## config.mk

```make
export PLATFORM = ihp-sg13g2
export DESIGN_NAME = sync_fifo_flags
export DESIGN_NICKNAME = d
export VERILOG_FILES = /design/src/rtl/sync_fifo_flags.sv
export SDC_FILE = /design/constraint.sdc
export NUM_CORES = 1
export LEC_CHECK = 0
export ABC_AREA = 1
export BUFFER_PORTS_ARGS = -buffer_cell sg13g2_buf_1
export CORE_UTILIZATION = 65
export DETAILED_ROUTE_END_ITERATION = 10
export GPL_TIMING_DRIVEN = 0
export PLACE_DENSITY = 0.95
export SLEW_MARGIN = 10
export SYNTH_ARGS = -nofsm -noshare
export SYNTH_HDL_FRONTEND = slang
export SYNTH_SLANG_ARGS = --single-unit
```

## constraint.sdc

```tcl
create_clock -name clk -period 2.55 [get_ports clk]
set_input_delay 0.51 -clock clk [delete_from_list [all_inputs] [get_ports clk]]
set_output_delay 0.51 -clock clk [all_outputs]
set_load 0.01 [all_outputs]
```

## src/rtl/sync_fifo_flags.sv

```systemverilog
// Single-clock FIFO with occupancy count, almost-full/almost-empty thresholds, synchronous flush
// and selectable standard (1-cycle registered read) or first-word-fall-through read mode.
module sync_fifo_flags #(
    parameter int WIDTH     = 8,
    parameter int DEPTH     = 16,
    parameter int AF_THRESH = 14,
    parameter int AE_THRESH = 2,
    parameter int FWFT      = 0
) (
    input  logic                       clk,
    input  logic                       rst,
    input  logic                       clear,
    input  logic                       wr_en,
    input  logic [WIDTH-1:0]           wdata,
    input  logic                       rd_en,
    output logic [WIDTH-1:0]           rdata,
    output logic                       rvalid,
    output logic                       full,
    output logic                       empty,
    output logic                       almost_full,
    output logic                       almost_empty,
    output logic [$clog2(DEPTH+1)-1:0] count,
    output logic                       overflow,
    output logic                       underflow
);
    localparam int PTR_WIDTH = $clog2(DEPTH);
    localparam int CNT_WIDTH = $clog2(DEPTH+1);
    localparam logic [PTR_WIDTH:0] PTR_ONE = 1;
    localparam logic [CNT_WIDTH-1:0] CNT_ONE = 1;

    logic [WIDTH-1:0]     r_mem [DEPTH];
    logic [PTR_WIDTH:0]   r_wptr;
    logic [PTR_WIDTH:0]   r_rptr;
    logic [CNT_WIDTH-1:0] r_count;
    logic                 r_full;
    logic                 r_empty;
    logic                 r_af;
    logic                 r_ae;
    logic                 r_ovf;
    logic                 r_unf;
    logic                 r_rvalid;
    logic [WIDTH-1:0]     r_rdata;

    logic                 w_rd_acc;
    logic                 w_wr_acc;
    logic [CNT_WIDTH-1:0] w_cnt_next;
    logic [PTR_WIDTH-1:0] w_waddr;
    logic [PTR_WIDTH-1:0] w_raddr;

    assign w_waddr = r_wptr[PTR_WIDTH-1:0];
    assign w_raddr = r_rptr[PTR_WIDTH-1:0];

    // A full FIFO still takes a write when a read frees a slot on the same edge.
    always_comb begin
        w_rd_acc   = rd_en && !r_empty && !clear;
        w_wr_acc   = wr_en && (!r_full || w_rd_acc) && !clear;
        w_cnt_next = r_count;
        if (clear) begin
            w_cnt_next = '0;
        end else begin
            case ({w_wr_acc, w_rd_acc})
                2'b10:   w_cnt_next = r_count + CNT_ONE;
                2'b01:   w_cnt_next = r_count - CNT_ONE;
                default: w_cnt_next = r_count;
            endcase
        end
    end

    always_ff @(posedge clk) begin
        if (w_wr_acc) begin
            r_mem[w_waddr] <= wdata;
        end
    end

    always_ff @(posedge clk or posedge rst) begin
        if (rst) begin
            r_wptr   <= '0;
            r_rptr   <= '0;
            r_count  <= '0;
            r_full   <= 1'b0;
            r_empty  <= 1'b1;
            r_af     <= 1'b0;
            r_ae     <= 1'b1;
            r_ovf    <= 1'b0;
            r_unf    <= 1'b0;
            r_rvalid <= 1'b0;
            r_rdata  <= '0;
        end else begin
            r_ovf   <= wr_en && !w_wr_acc && !clear;
            r_unf   <= rd_en && !w_rd_acc && !clear;
            r_count <= w_cnt_next;
            r_full  <= (w_cnt_next == CNT_WIDTH'(DEPTH));
            r_empty <= (w_cnt_next == '0);
            r_af    <= (w_cnt_next >= CNT_WIDTH'(AF_THRESH));
            r_ae    <= (w_cnt_next <= CNT_WIDTH'(AE_THRESH));
            if (clear) begin
                r_wptr   <= '0;
                r_rptr   <= '0;
                r_rvalid <= 1'b0;
            end else begin
                if (w_wr_acc) r_wptr <= r_wptr + PTR_ONE;
                if (w_rd_acc) r_rptr <= r_rptr + PTR_ONE;
                r_rvalid <= w_rd_acc;
                if (w_rd_acc) r_rdata <= r_mem[w_raddr];
            end
        end
    end

    // In FWFT mode the head entry is shown directly; zero while empty so reset/flush read as 0.
    assign rdata        = (FWFT != 0) ? (r_empty ? '0 : r_mem[w_raddr]) : r_rdata;
    assign rvalid       = (FWFT != 0) ? !r_empty : r_rvalid;
    assign full         = r_full;
    assign empty        = r_empty;
    assign almost_full  = r_af;
    assign almost_empty = r_ae;
    assign count        = r_count;
    assign overflow     = r_ovf;
    assign underflow    = r_unf;
endmodule
```

==> out/qor.csv, run 1 <==
stage;metric;value;unit
floorplanning;# rows;37;
grt;Metal3 usage;0.203;
grt;vias in the first global route;6859;
setup_path;worst-path maximum fanout;8;
setup_path;r2r startpoint;r_rptr[0]$_DFFE_PP0P_;
setup_path;Critical Path Start;r_rptr[0]$_DFFE_PP0P_;
setup_path;Worst Path Required;2.79;ns
drt;Metal2 Routed Length;15.5;mm
final_layout;commonest non-fill, non-tap cell in the layout;nand2_1;
synthesis;YS warnings;1;
sta;setup TNS;0;ns
grt;GR Layer Usage Metal4;0.0290;
clock_tree;clock tree buffer depth;3;
sta;fin crit share;0.722;
sta;max-slew violation count;0;
place;Placed Instance Area;14800;sq um
floorplanning;Die Y-Extent;178;um
outcome;status;finished with violations;
clock_tree;post-CTS resize count;0;
worst_hold_path;Hold EP;r_mem[12][5]$_DFFE_PP_;
final_layout;synth-to-layout area growth;22.9;%
clock_tree;TritonCTS clock tree;built;
sta;Max Clock Freq;0.543;GHz
drt;total routed wirelength;33.8;mm
final_layout;diode count;0;
final_layout;fin nets;1092;
clock_tree;Worst-Skew Late Latency;0.37;ns
synthesis;Netlist cell types;28;
synthesis;Gate Count Post-Synth;819;
final_layout;layout filler cell count;658;
pwr;static leakage;358;nW
flow_run;maximum capacitance violations;0;
sta;worst-margin pin slew;0.410;ns
synthesis;Post-Synthesis Cell Area;13300;sq um
drt;Metal4 wire len;4.90;mm
setup_path;critical path endpoint category;flip-flop;
clock_tree;setup bufs post-CTS;0;
setup_path;R2R Path End;rdata[5]$_DFFE_PP0P_;
drt;Antenna Nets Post-Route;0;
pwr;Pwr Density;468;nW/um^2
floorplanning;# IOs;33;
floorplanning;die area;31600;sq um
final_layout;Final Cell Area;16300;sq um
setup_path;Crit Path Category;reg -> reg;
worst_hold_path;hold depth;2;
drt;TritonRoute pass-1 iters;5;
grt;Most Crowded Layer GR;Metal2;
synthesis;Synth Flop Type;dfrbpq_1;
place;Setup WS pre-CTS;0.567;ns
final_layout;Layout Utilization;0.818;
drt;DR vias/cell;6.70;
floorplanning;initial core utilization;0.665;
clock_tree;Sink Count;156;
sta;max-fanout violation count;1;
grt;Metal2 Use GR;0.373;
sta;Setup violations, final;0;
drt;Routed WL per cell;31.2;um
final_layout;ratio of cells with drive above 1 in the final layout;0.0907;
grt;initial antenna violation count;0;
setup_path;R2R depth;9;
grt;grt ovf;0;
place;Post-Place Cells;1028;
worst_hold_path;Hold WC Path Type;reg -> reg;
sta;Final Hold Viols;0;
synthesis;post-synthesis sequential area ratio;0.576;
clock_tree;root buffer cell;buf_8;
floorplanning;Die Wd;178;um
drt;# DRC;0;
floorplanning;Core Region;19900;sq um
outcome;violated checks;fanout limit;
setup_path;reg2reg setup slack;0.71;ns
sta;RSZ-0062 raised after global routing;false;
drt;Metal3 wire len;13.1;mm
final_layout;most frequent cells in the layout;nand2_1, dfrbpq_1, o21ai_1;
final_layout;non-filler cells, final;1081;
clock_tree;Worst-path clk slew;0.03;ns
setup_path;Worst EP arrival;2.08;ns
clock_tree;cts bufs inserted;49;
place;Final HPWL DP;22.2;mm
grt;wire length of the first global-routing pass;51.1;mm
grt;overall routing resource usage;0.146;
synthesis;Synth Register Bits;156;
setup_path;CP Launch Type;flip-flop;
sta;Worst slew margin;0.836;
place;Final GP Congestion;0.499;
clock_tree;H-tree levels;5;
worst_hold_path;hold path startpoint;r_mem[12][5]$_DFFE_PP_;
floorplanning;tapcell count;0;
final_layout;Storage cell area;7640;sq um
sta;Final min period;1.84;ns
drt;via count;7246;
sta;final worst slack;0.708;ns
clock_tree;Hold Buf Count CTS;0;
grt;largest net degree at the start of global routing;17;
place;port bufs;31;
synthesis;syn avg cell area;16.2;sq um
pwr;peak supply drop;7650;uV
drt;DR iter-0 viols;1016;
final_layout;footprint of the multi-input gates;5010;sq um
sta;worst-case clock skew;0.00965;ns
## worst max-delay path by stage
stage	to	cells past startpoint	slack [ns]
3_5_place_dp	r_mem[14][6]$_DFFE_PP_	10	0.57
5_1_grt	rdata[5]$_DFFE_PP0P_	9	0.65
2_1_floorplan	full$_DFF_PP0_	10	1.02
4_1_cts	rdata[5]$_DFFE_PP0P_	9	0.79
6_report	rdata[5]$_DFFE_PP0P_	9	0.71
3_3_place_gp	r_mem[12][7]$_DFFE_PP_	9	0.75
## area by class of cell
cell class | instances | share of cell area
repair buffers | 82 | 0.0365
plain buffers | 49 | 0.0241
tie cells | 128 | 0.0570
multi-input cells | 576 | 0.307
clock buffers | 49 | 0.0922
inverters | 37 | 0.0128
flip-flops and latches | 156 | 0.469
clock inverters | 4 | 0.00134
## sequential cells by signal, indices dropped and copies added, names as in the netlist, 4 cells and up
| register | cells |
|---|---|
| r_wptr | 4 |
| r_rptr | 4 |
| r_mem | 128 |
| count | 5 |
| rdata | 8 |
## synth_stat cells, types with 2 or more instances
cell type	instances	area share
nand2_1	181	0.099
nor2_1	24	0.013
and2_1	8	0.0055
nor2b_1	6	0.0041
nand2b_1	52	0.036
nor2_2	2	0.0016
a221oi_1	7	0.0077
inv_1	35	0.014
nor3_1	5	0.0034
xnor2_1	2	0.0022
buf_1	31	0.017
nor3_2	5	0.0062
buf_2	17	0.012
a21oi_1	42	0.029
a22oi_1	7	0.0057
o21ai_1	151	0.10
nand3_1	60	0.041
nand2_2	19	0.016
dfrbpq_1	156	0.58
## layer usage
layer   vias up  share of wire
Metal5        -          0.010
Metal4       36           0.15
Metal3      688           0.39
Metal2     3270           0.46
Metal1     3252              -
## kinds of logic after synthesis
kind of cell,count (synthesis),synth area share
AO/OA/AOI/OAI,208,0.146
XOR/XNOR,3,0.00328
buffers and inverters,86,0.0454
flip-flops,156,0.576
other,1,0.000547
AND/OR/NAND/NOR,365,0.228
## worst max-delay path: stages, from the launching register on
cell      delay [ns]
dfrbpq_1        0.25
buf_1           0.15
buf_1           0.20
buf_1           0.20
buf_1           0.25
a21oi_1         0.15
a221oi_1        0.13
nand2_1         0.11
a22oi_1         0.18
a21oi_1         0.10
## through the flow
step                      hold slack (ns)  power (mW)
final                               0.287        7.64
after floorplan                     0.266        4.51
after global placement              0.275        4.75
after global routing                0.307        7.84
after detailed placement            0.279        4.84
after CTS                           0.287        7.59
## where the power goes
part	switching, mW	internal (mW)
Combinational	0.613	0.314
Clock	0.867	1.86
Sequential	0.146	3.83
Total	1.63	6.01
Power figures use the tool's default switching activity.
==> run 2, diff against run 1 <==
CORE_UTILIZATION = 60   (was 65)
PLACE_DENSITY = 0.9   (was 0.95)
clock period = 1.7 ns   (was 2.55 ns; I/O delays follow)
==> run 2 against run 1 <==
  * The run still ends with fanout limit unresolved
  * Sequential share of layout area is 0.37 points lower
  * Maximum frequency is 14% higher
  * Clock power is 48% higher
  * Via count is 3.9% lower
  * Clock-buffer cell count stayed put
  * Register-to-register slack worse by 0.62 ns
  * Critical path type unchanged
  * Largest cell class unchanged
==> out/qor.csv, run 2 (synthesized netlist as in run 1, its figures left out) <==
stage;metric;value;unit;change
outcome;status;finished with violations;;
outcome;violated checks;fanout limit;;
setup_path;Worst EP arrival;1.86;ns;-0.22 ns
floorplanning;die area;33700;sq um;+6.7%
place;Setup WS pre-CTS;-0.115;ns;-0.682 ns
sta;max-slew violation count;0;;unchanged
sta;Final min period;1.61;ns;-0.233 ns
final_layout;Layout Utilization;0.772;;-0.0463
sta;worst-case clock skew;0.0120;ns;+0.00233 ns
grt;Metal2 Use GR;0.308;;-0.0651
sta;Max Clock Freq;0.621;GHz;+14%
place;Final GP Congestion;0.508;;+1.9%
final_layout;synth-to-layout area growth;23.9;%;
final_layout;commonest non-fill, non-tap cell in the layout;nand2_1;;
setup_path;CP delay by family, top;simple AND/OR/NAND/NOR gates;;
drt;TritonRoute pass-1 iters;5;;unchanged
sta;fin crit share;0.947;;+0.224
final_layout;non-filler cells, final;1091;;+0.93%
floorplanning;Core Region;21300;sq um;+6.9%
clock_tree;Sink Count;156;;unchanged
drt;via count;6961;;-3.9%
setup_path;cells along the critical path;inv_1, nor2_2, buf_2, buf_1, a21oi_1, nand3_1, nand3_1, and2_1, a21oi_1;;
sta;final worst slack;0.0906;ns;-0.617 ns
sta;Worst slew margin;0.842;;+0.00585
setup_path;Crit Path Category;reg -> reg;;
grt;Most Crowded Layer GR;Metal2;;
drt;Antenna Nets Post-Route;0;;unchanged
drt;Routed WL per cell;28.9;um;-7.4%
floorplanning;Die Wd;184;um;+3.3%
clock_tree;H-tree levels;5;;unchanged
drt;DR vias/cell;6.38;;-4.8%
floorplanning;tapcell count;0;;unchanged
worst_hold_path;hold path startpoint;clear;;
clock_tree;TritonCTS clock tree;built;;
final_layout;most flop-heavy register;r_mem;;
grt;initial antenna violation count;0;;unchanged
setup_path;Max stage delay on crit path;0.22;ns;-0.03 ns
drt;Metal4 wire len;3.43;mm;-30%
drt;Metal2 Routed Length;15.2;mm;-2.0%
floorplanning;# rows;38;;+2.7%
floorplanning;initial core utilization;0.623;;-0.0427
sta;setup TNS;0;ns;unchanged
grt;largest net degree at the start of global routing;17;;unchanged
setup_path;worst-path maximum fanout;8;;unchanged
final_layout;fin nets;1102;;+0.92%
sta;Setup violations, final;0;;unchanged
setup_path;r2r startpoint;r_rptr[1]$_DFFE_PP0P_;;
worst_hold_path;Hold WC Path Type;in -> reg;;
setup_path;Worst Path Required;1.95;ns;-0.84 ns
clock_tree;Hold Buf Count CTS;0;;unchanged
clock_tree;root buffer cell;buf_8;;
sta;Final Hold Viols;0;;unchanged
grt;grt ovf;0;;unchanged
pwr;peak supply drop;30000;uV;+290%
drt;# DRC;0;;unchanged
grt;overall routing resource usage;0.125;;-0.0219
final_layout;most frequent cells in the layout;nand2_1, dfrbpq_1, o21ai_1;;
clock_tree;clock tree buffer depth;3;;unchanged
place;port bufs;31;;unchanged
pwr;Pwr Density;691;nW/um^2;+47%
pwr;total power;11.4;mW;+49%
place;Final HPWL DP;22.1;mm;-0.28%
floorplanning;# IOs;33;;unchanged
sta;max-fanout violation count;1;;unchanged
drt;Metal3 wire len;12.6;mm;-3.3%
flow_run;maximum capacitance violations;0;;unchanged
clock_tree;Worst-path clk slew;0.03;ns;about the same
floorplanning;Die Y-Extent;184;um;+3.3%
setup_path;Critical Path Start;r_rptr[1]$_DFFE_PP0P_;;
place;Post-Place Cells;1027;;-0.097%
pwr;static leakage;431;nW;+20%
drt;total routed wirelength;31.6;mm;-6.5%
final_layout;max reg flops;128;;unchanged
final_layout;ratio of cells with drive above 1 in the final layout;0.104;;+0.0129
grt;GR Layer Usage Metal4;0.0213;;-0.00773
clock_tree;cts bufs inserted;49;;unchanged
clock_tree;Worst-Skew Late Latency;0.37;ns;about the same
grt;Metal3 usage;0.182;;-0.0216
drt;DR iter-0 viols;523;;-49%
final_layout;diode count;0;;unchanged
setup_path;slowest CP cell;dfrbpq_1;;
setup_path;crit path buf inv count;3;;-1
grt;vias in the first global route;6581;;-4.1%
setup_path;CP Launch Type;flip-flop;;
setup_path;critical path endpoint category;flip-flop;;
sta;worst-margin pin slew;0.396;ns;-0.0147 ns
grt;wire length of the first global-routing pass;47.0;mm;-7.9%
-- run 2: cell count changes in the layout (fill, tap and decap cells not counted), sizes merged --
cell	before	now
buf	180	190
-- run 2: metrics by stage --
step | instance area [sq um] | hold WS (ns)
final | 16400 | 0.157
after global routing | 16400 | 0.137
after global placement | 14400 | 0.275
after CTS | 16300 | 0.140
after floorplan | 14200 | 0.266
after detailed placement | 14800 | 0.279
-- run 2: worst paths after layout --
kind,slack [ns],cells after the start,to
max in group asynchronous,0.98,4,rdata[6]$_DFFE_PP0P_
min in group asynchronous,0.43,3,rdata[3]$_DFFE_PP0P_
max reg2reg,0.09,9,rdata[6]$_DFFE_PP0P_
min reg2reg,0.28,2,r_mem[12][6]$_DFFE_PP_
min,0.16,2,r_rptr[2]$_DFFE_PP0P_
max,0.09,9,rdata[6]$_DFFE_PP0P_
-- run 2: worst reg2reg max path, stage by stage (launching register included) --
cell and delay [ns]:
dfrbpq_1 0.22, inv_1 0.17, nor2_2 0.18, buf_2 0.14, buf_1 0.19, a21oi_1 0.12
nand3_1 0.08, nand3_1 0.19, and2_1 0.13, a21oi_1 0.06
-- run 2: what timing repair did --
item	CTS	global route
pin swaps	1	4
setup buffers	2	9
resized for setup	2	9
setup endpoints to repair	2	64
-- run 2: power by group --
group,internal (mW),switching [mW]
clock network,2.79,1.25
logic,0.487,0.862
registers,5.75,0.211
total,9.03,2.32
-- run 2: routing by layer --
metal,up-vias,part of all wire
Metal5,-,0.011
Metal4,31,0.11
Metal3,467,0.40
Metal2,3187,0.48
Metal1,3276,-
-- run 2: area by class of cell --
type	instances	area (sq um)
flip-flops and latches	156	7640
multi-input cells	576	5010
fillers	824	4870
clock buffers	49	1500
tie cells	128	929
repair buffers	92	722
plain buffers	49	394
inverters	37	209
clock inverters	4	21.8
==> run 3, diff against run 2 <==
CELL_PAD_IN_SITES_DETAIL_PLACEMENT = 0   (was default)
CELL_PAD_IN_SITES_GLOBAL_PLACEMENT = 2   (was default)
CORE_UTILIZATION = 41   (was 60)
GPL_ROUTABILITY_DRIVEN = 0   (was default)
SLEW_MARGIN = 20   (was 10)
==> run 3 against run 2 <==
  * The run still ends with fanout limit unresolved
  * Non-clock buffer count down 1
  * Clock skew down 0.0063 ns
  * Worst setup slack better by 0.015 ns
  * Clock-buffer cell count unchanged
  * Core utilization down 26 points
  * Critical path type unchanged
  * Largest power group unchanged
==> out/qor.csv, run 3 (synthesized netlist as in run 1, its figures left out) <==
stage;metric;value;unit;change
worst_hold_path;Hold WC Path Type;in -> reg;;
sta;RSZ-0062 raised after global routing;false;;
drt;Antenna Nets Post-Route;0;;unchanged
place;Placed Instance Area;14800;sq um;about the same
clock_tree;H-tree levels;5;;unchanged
clock_tree;TritonCTS clock tree;built;;
outcome;status;finished with violations;;
clock_tree;Hold Buf Count CTS;0;;unchanged
floorplanning;# IOs;33;;unchanged
sta;Final Hold Viols;0;;unchanged
clock_tree;root buffer cell;buf_8;;
sta;final worst slack;0.106;ns;+0.0155 ns
grt;overall routing resource usage;0.0912;;-0.0333
setup_path;worst-path maximum fanout;8;;unchanged
grt;initial antenna violation count;0;;unchanged
clock_tree;Sink Count;156;;unchanged
setup_path;R2R Path End;rdata[2]$_DFFE_PP0P_;;
floorplanning;Core Region;31900;sq um;+50%
final_layout;ratio of cells with drive above 1 in the final layout;0.104;;about the same
floorplanning;Die Y-Extent;215;um;+17%
floorplanning;initial core utilization;0.416;;-0.207
grt;largest net degree at the start of global routing;17;;unchanged
grt;grt ovf;0;;unchanged
sta;max-slew violation count;0;;unchanged
clock_tree;Worst-Skew Late Latency;0.37;ns;about the same
final_layout;most frequent cells in the layout;nand2_1, dfrbpq_1, o21ai_1;;
clock_tree;cts bufs inserted;49;;unchanged
final_layout;diode count;0;;unchanged
final_layout;Final Cell Area;16400;sq um;unchanged
floorplanning;die area;46200;sq um;+37%
drt;DR iter-0 viols;293;;-44%
sta;setup TNS;0;ns;unchanged
setup_path;r2r startpoint;r_rptr[0]$_DFFE_PP0P_;;
setup_path;critical path endpoint category;flip-flop;;
setup_path;R2R depth;10;;+1
place;Setup WS pre-CTS;-0.184;ns;-0.0688 ns
sta;Worst slew margin;0.846;;+0.00339
final_layout;max reg flops;128;;unchanged
worst_hold_path;hold depth;2;;unchanged
sta;Max Clock Freq;0.627;GHz;+0.97%
clock_tree;clock tree buffer depth;3;;unchanged
grt;wire length of the first global-routing pass;46.3;mm;-1.6%
drt;# DRC;0;;unchanged
grt;vias in the first global route;6415;;-2.5%
sta;worst-case clock skew;0.00567;ns;-0.00631 ns
final_layout;most flop-heavy register;r_mem;;
setup_path;CP Launch Type;flip-flop;;
setup_path;Crit Path Category;reg -> reg;;
place;port bufs;31;;unchanged
sta;max-fanout violation count;1;;unchanged
sta;Final min period;1.59;ns;-0.0155 ns
sta;fin crit share;0.938;;-0.00910
pwr;peak supply drop;12100;uV;-60%
pwr;static leakage;1040;nW;+140%
drt;via count;6234;;-10%
worst_hold_path;Hold EP;r_rptr[2]$_DFFE_PP0P_;;
floorplanning;tapcell count;0;;unchanged
final_layout;commonest non-fill, non-tap cell in the layout;nand2_1;;
place;Final HPWL DP;23.7;mm;+7.4%
clock_tree;Worst-path clk slew;0.03;ns;about the same
sta;hold_ws;0.145;ns;-0.0115 ns
setup_path;reg2reg setup slack;0.11;ns;+0.02 ns
floorplanning;# rows;47;;+24%
drt;TritonRoute pass-1 iters;4;;-1
final_layout;synth-to-layout area growth;23.9;%;unchanged
drt;Routed WL per cell;28.5;um;-1.4%
outcome;violated checks;fanout limit;;
floorplanning;Die Wd;215;um;+17%
drt;DR vias/cell;5.72;;-10%
final_layout;fin nets;1101;;-0.091%
pwr;total power;11.3;mW;-0.41%
sta;worst-margin pin slew;0.387;ns;-0.00851 ns
drt;total routed wirelength;31.1;mm;-1.5%
flow_run;maximum capacitance violations;0;;unchanged
pwr;Pwr Density;688;nW/um^2;-0.41%
setup_path;Worst EP arrival;1.85;ns;about the same
setup_path;Worst Path Required;1.95;ns;about the same
sta;Setup violations, final;0;;unchanged
worst_hold_path;hold path startpoint;clear;;
## run 3: area by class of cell
cell class | instances | area (sq um)
Tie cell | 128 | 929
Clock inverter | 4 | 21.8
Multi-Input combinational cell | 576 | 5020
Timing Repair Buffer | 91 | 713
Inverter | 37 | 210
Clock buffer | 49 | 1500
Buffer | 49 | 396
Fill cell | 1899 | 15500
Sequential cell | 156 | 7640
## run 3: metrics by stage
| step | util | std cells |
|---|---|---|
| after floorplan | - | 946 |
| after global placement | 0.452 | 977 |
| after detailed placement | 0.463 | 1028 |
| after CTS | 0.512 | 1081 |
| after global routing | 0.515 | 1090 |
| final | 0.515 | 1090 |
## run 3: report_power, final
| group | internal (mW) | total, mW | switching, mW |
|---|---|---|---|
| clock network | 2.80 | 4.05 | 1.25 |
| logic | 0.484 | 1.32 | 0.840 |
| registers | 5.75 | 5.93 | 0.184 |
## run 3: critical path, stage by stage, from the launching register on
cell      delay [ns]
dfrbpq_2        0.23
buf_1           0.15
buf_2           0.15
buf_1           0.15
buf_2           0.18
nand2b_1        0.08
nand3_1         0.06
nand3_1         0.16
nand3_1         0.13
and2_1          0.11
a21oi_1         0.05
## run 3: how the worst max path moves through the flow
stage | from | to | slack, ns | cells past startpoint
6_report | r_rptr[0]$_DFFE_PP0P_ | rdata[2]$_DFFE_PP0P_ | 0.11 | 10
5_1_grt | r_rptr[0]$_DFFE_PP0P_ | rdata[4]$_DFFE_PP0P_ | 0.006 | 10
3_3_place_gp | clear | r_mem[1][5]$_DFFE_PP_ | -0.04 | 9
2_1_floorplan | clear | full$_DFF_PP0_ | 0.34 | 10
3_5_place_dp | clear | r_mem[4][5]$_DFFE_PP_ | -0.18 | 10
4_1_cts | r_rptr[0]$_DFFE_PP0P_ | rdata[4]$_DFFE_PP0P_ | 0.01 | 10
## run 3: layer usage
layer   vias up  GRT usage  wire length, um
Metal5        -          0                0
Metal4        0    0.00334             1150
Metal3      113      0.150            14000
Metal2     2855      0.219            16000
Metal1     3266          -                -
## run 3: repair_timing
action,in CTS,in global routing
endpoints found under the hold margin,0,0
setup buffers,0,9
gates resized for setup,6,8
endpoints found under the setup margin,7,85
pin swaps,0,4
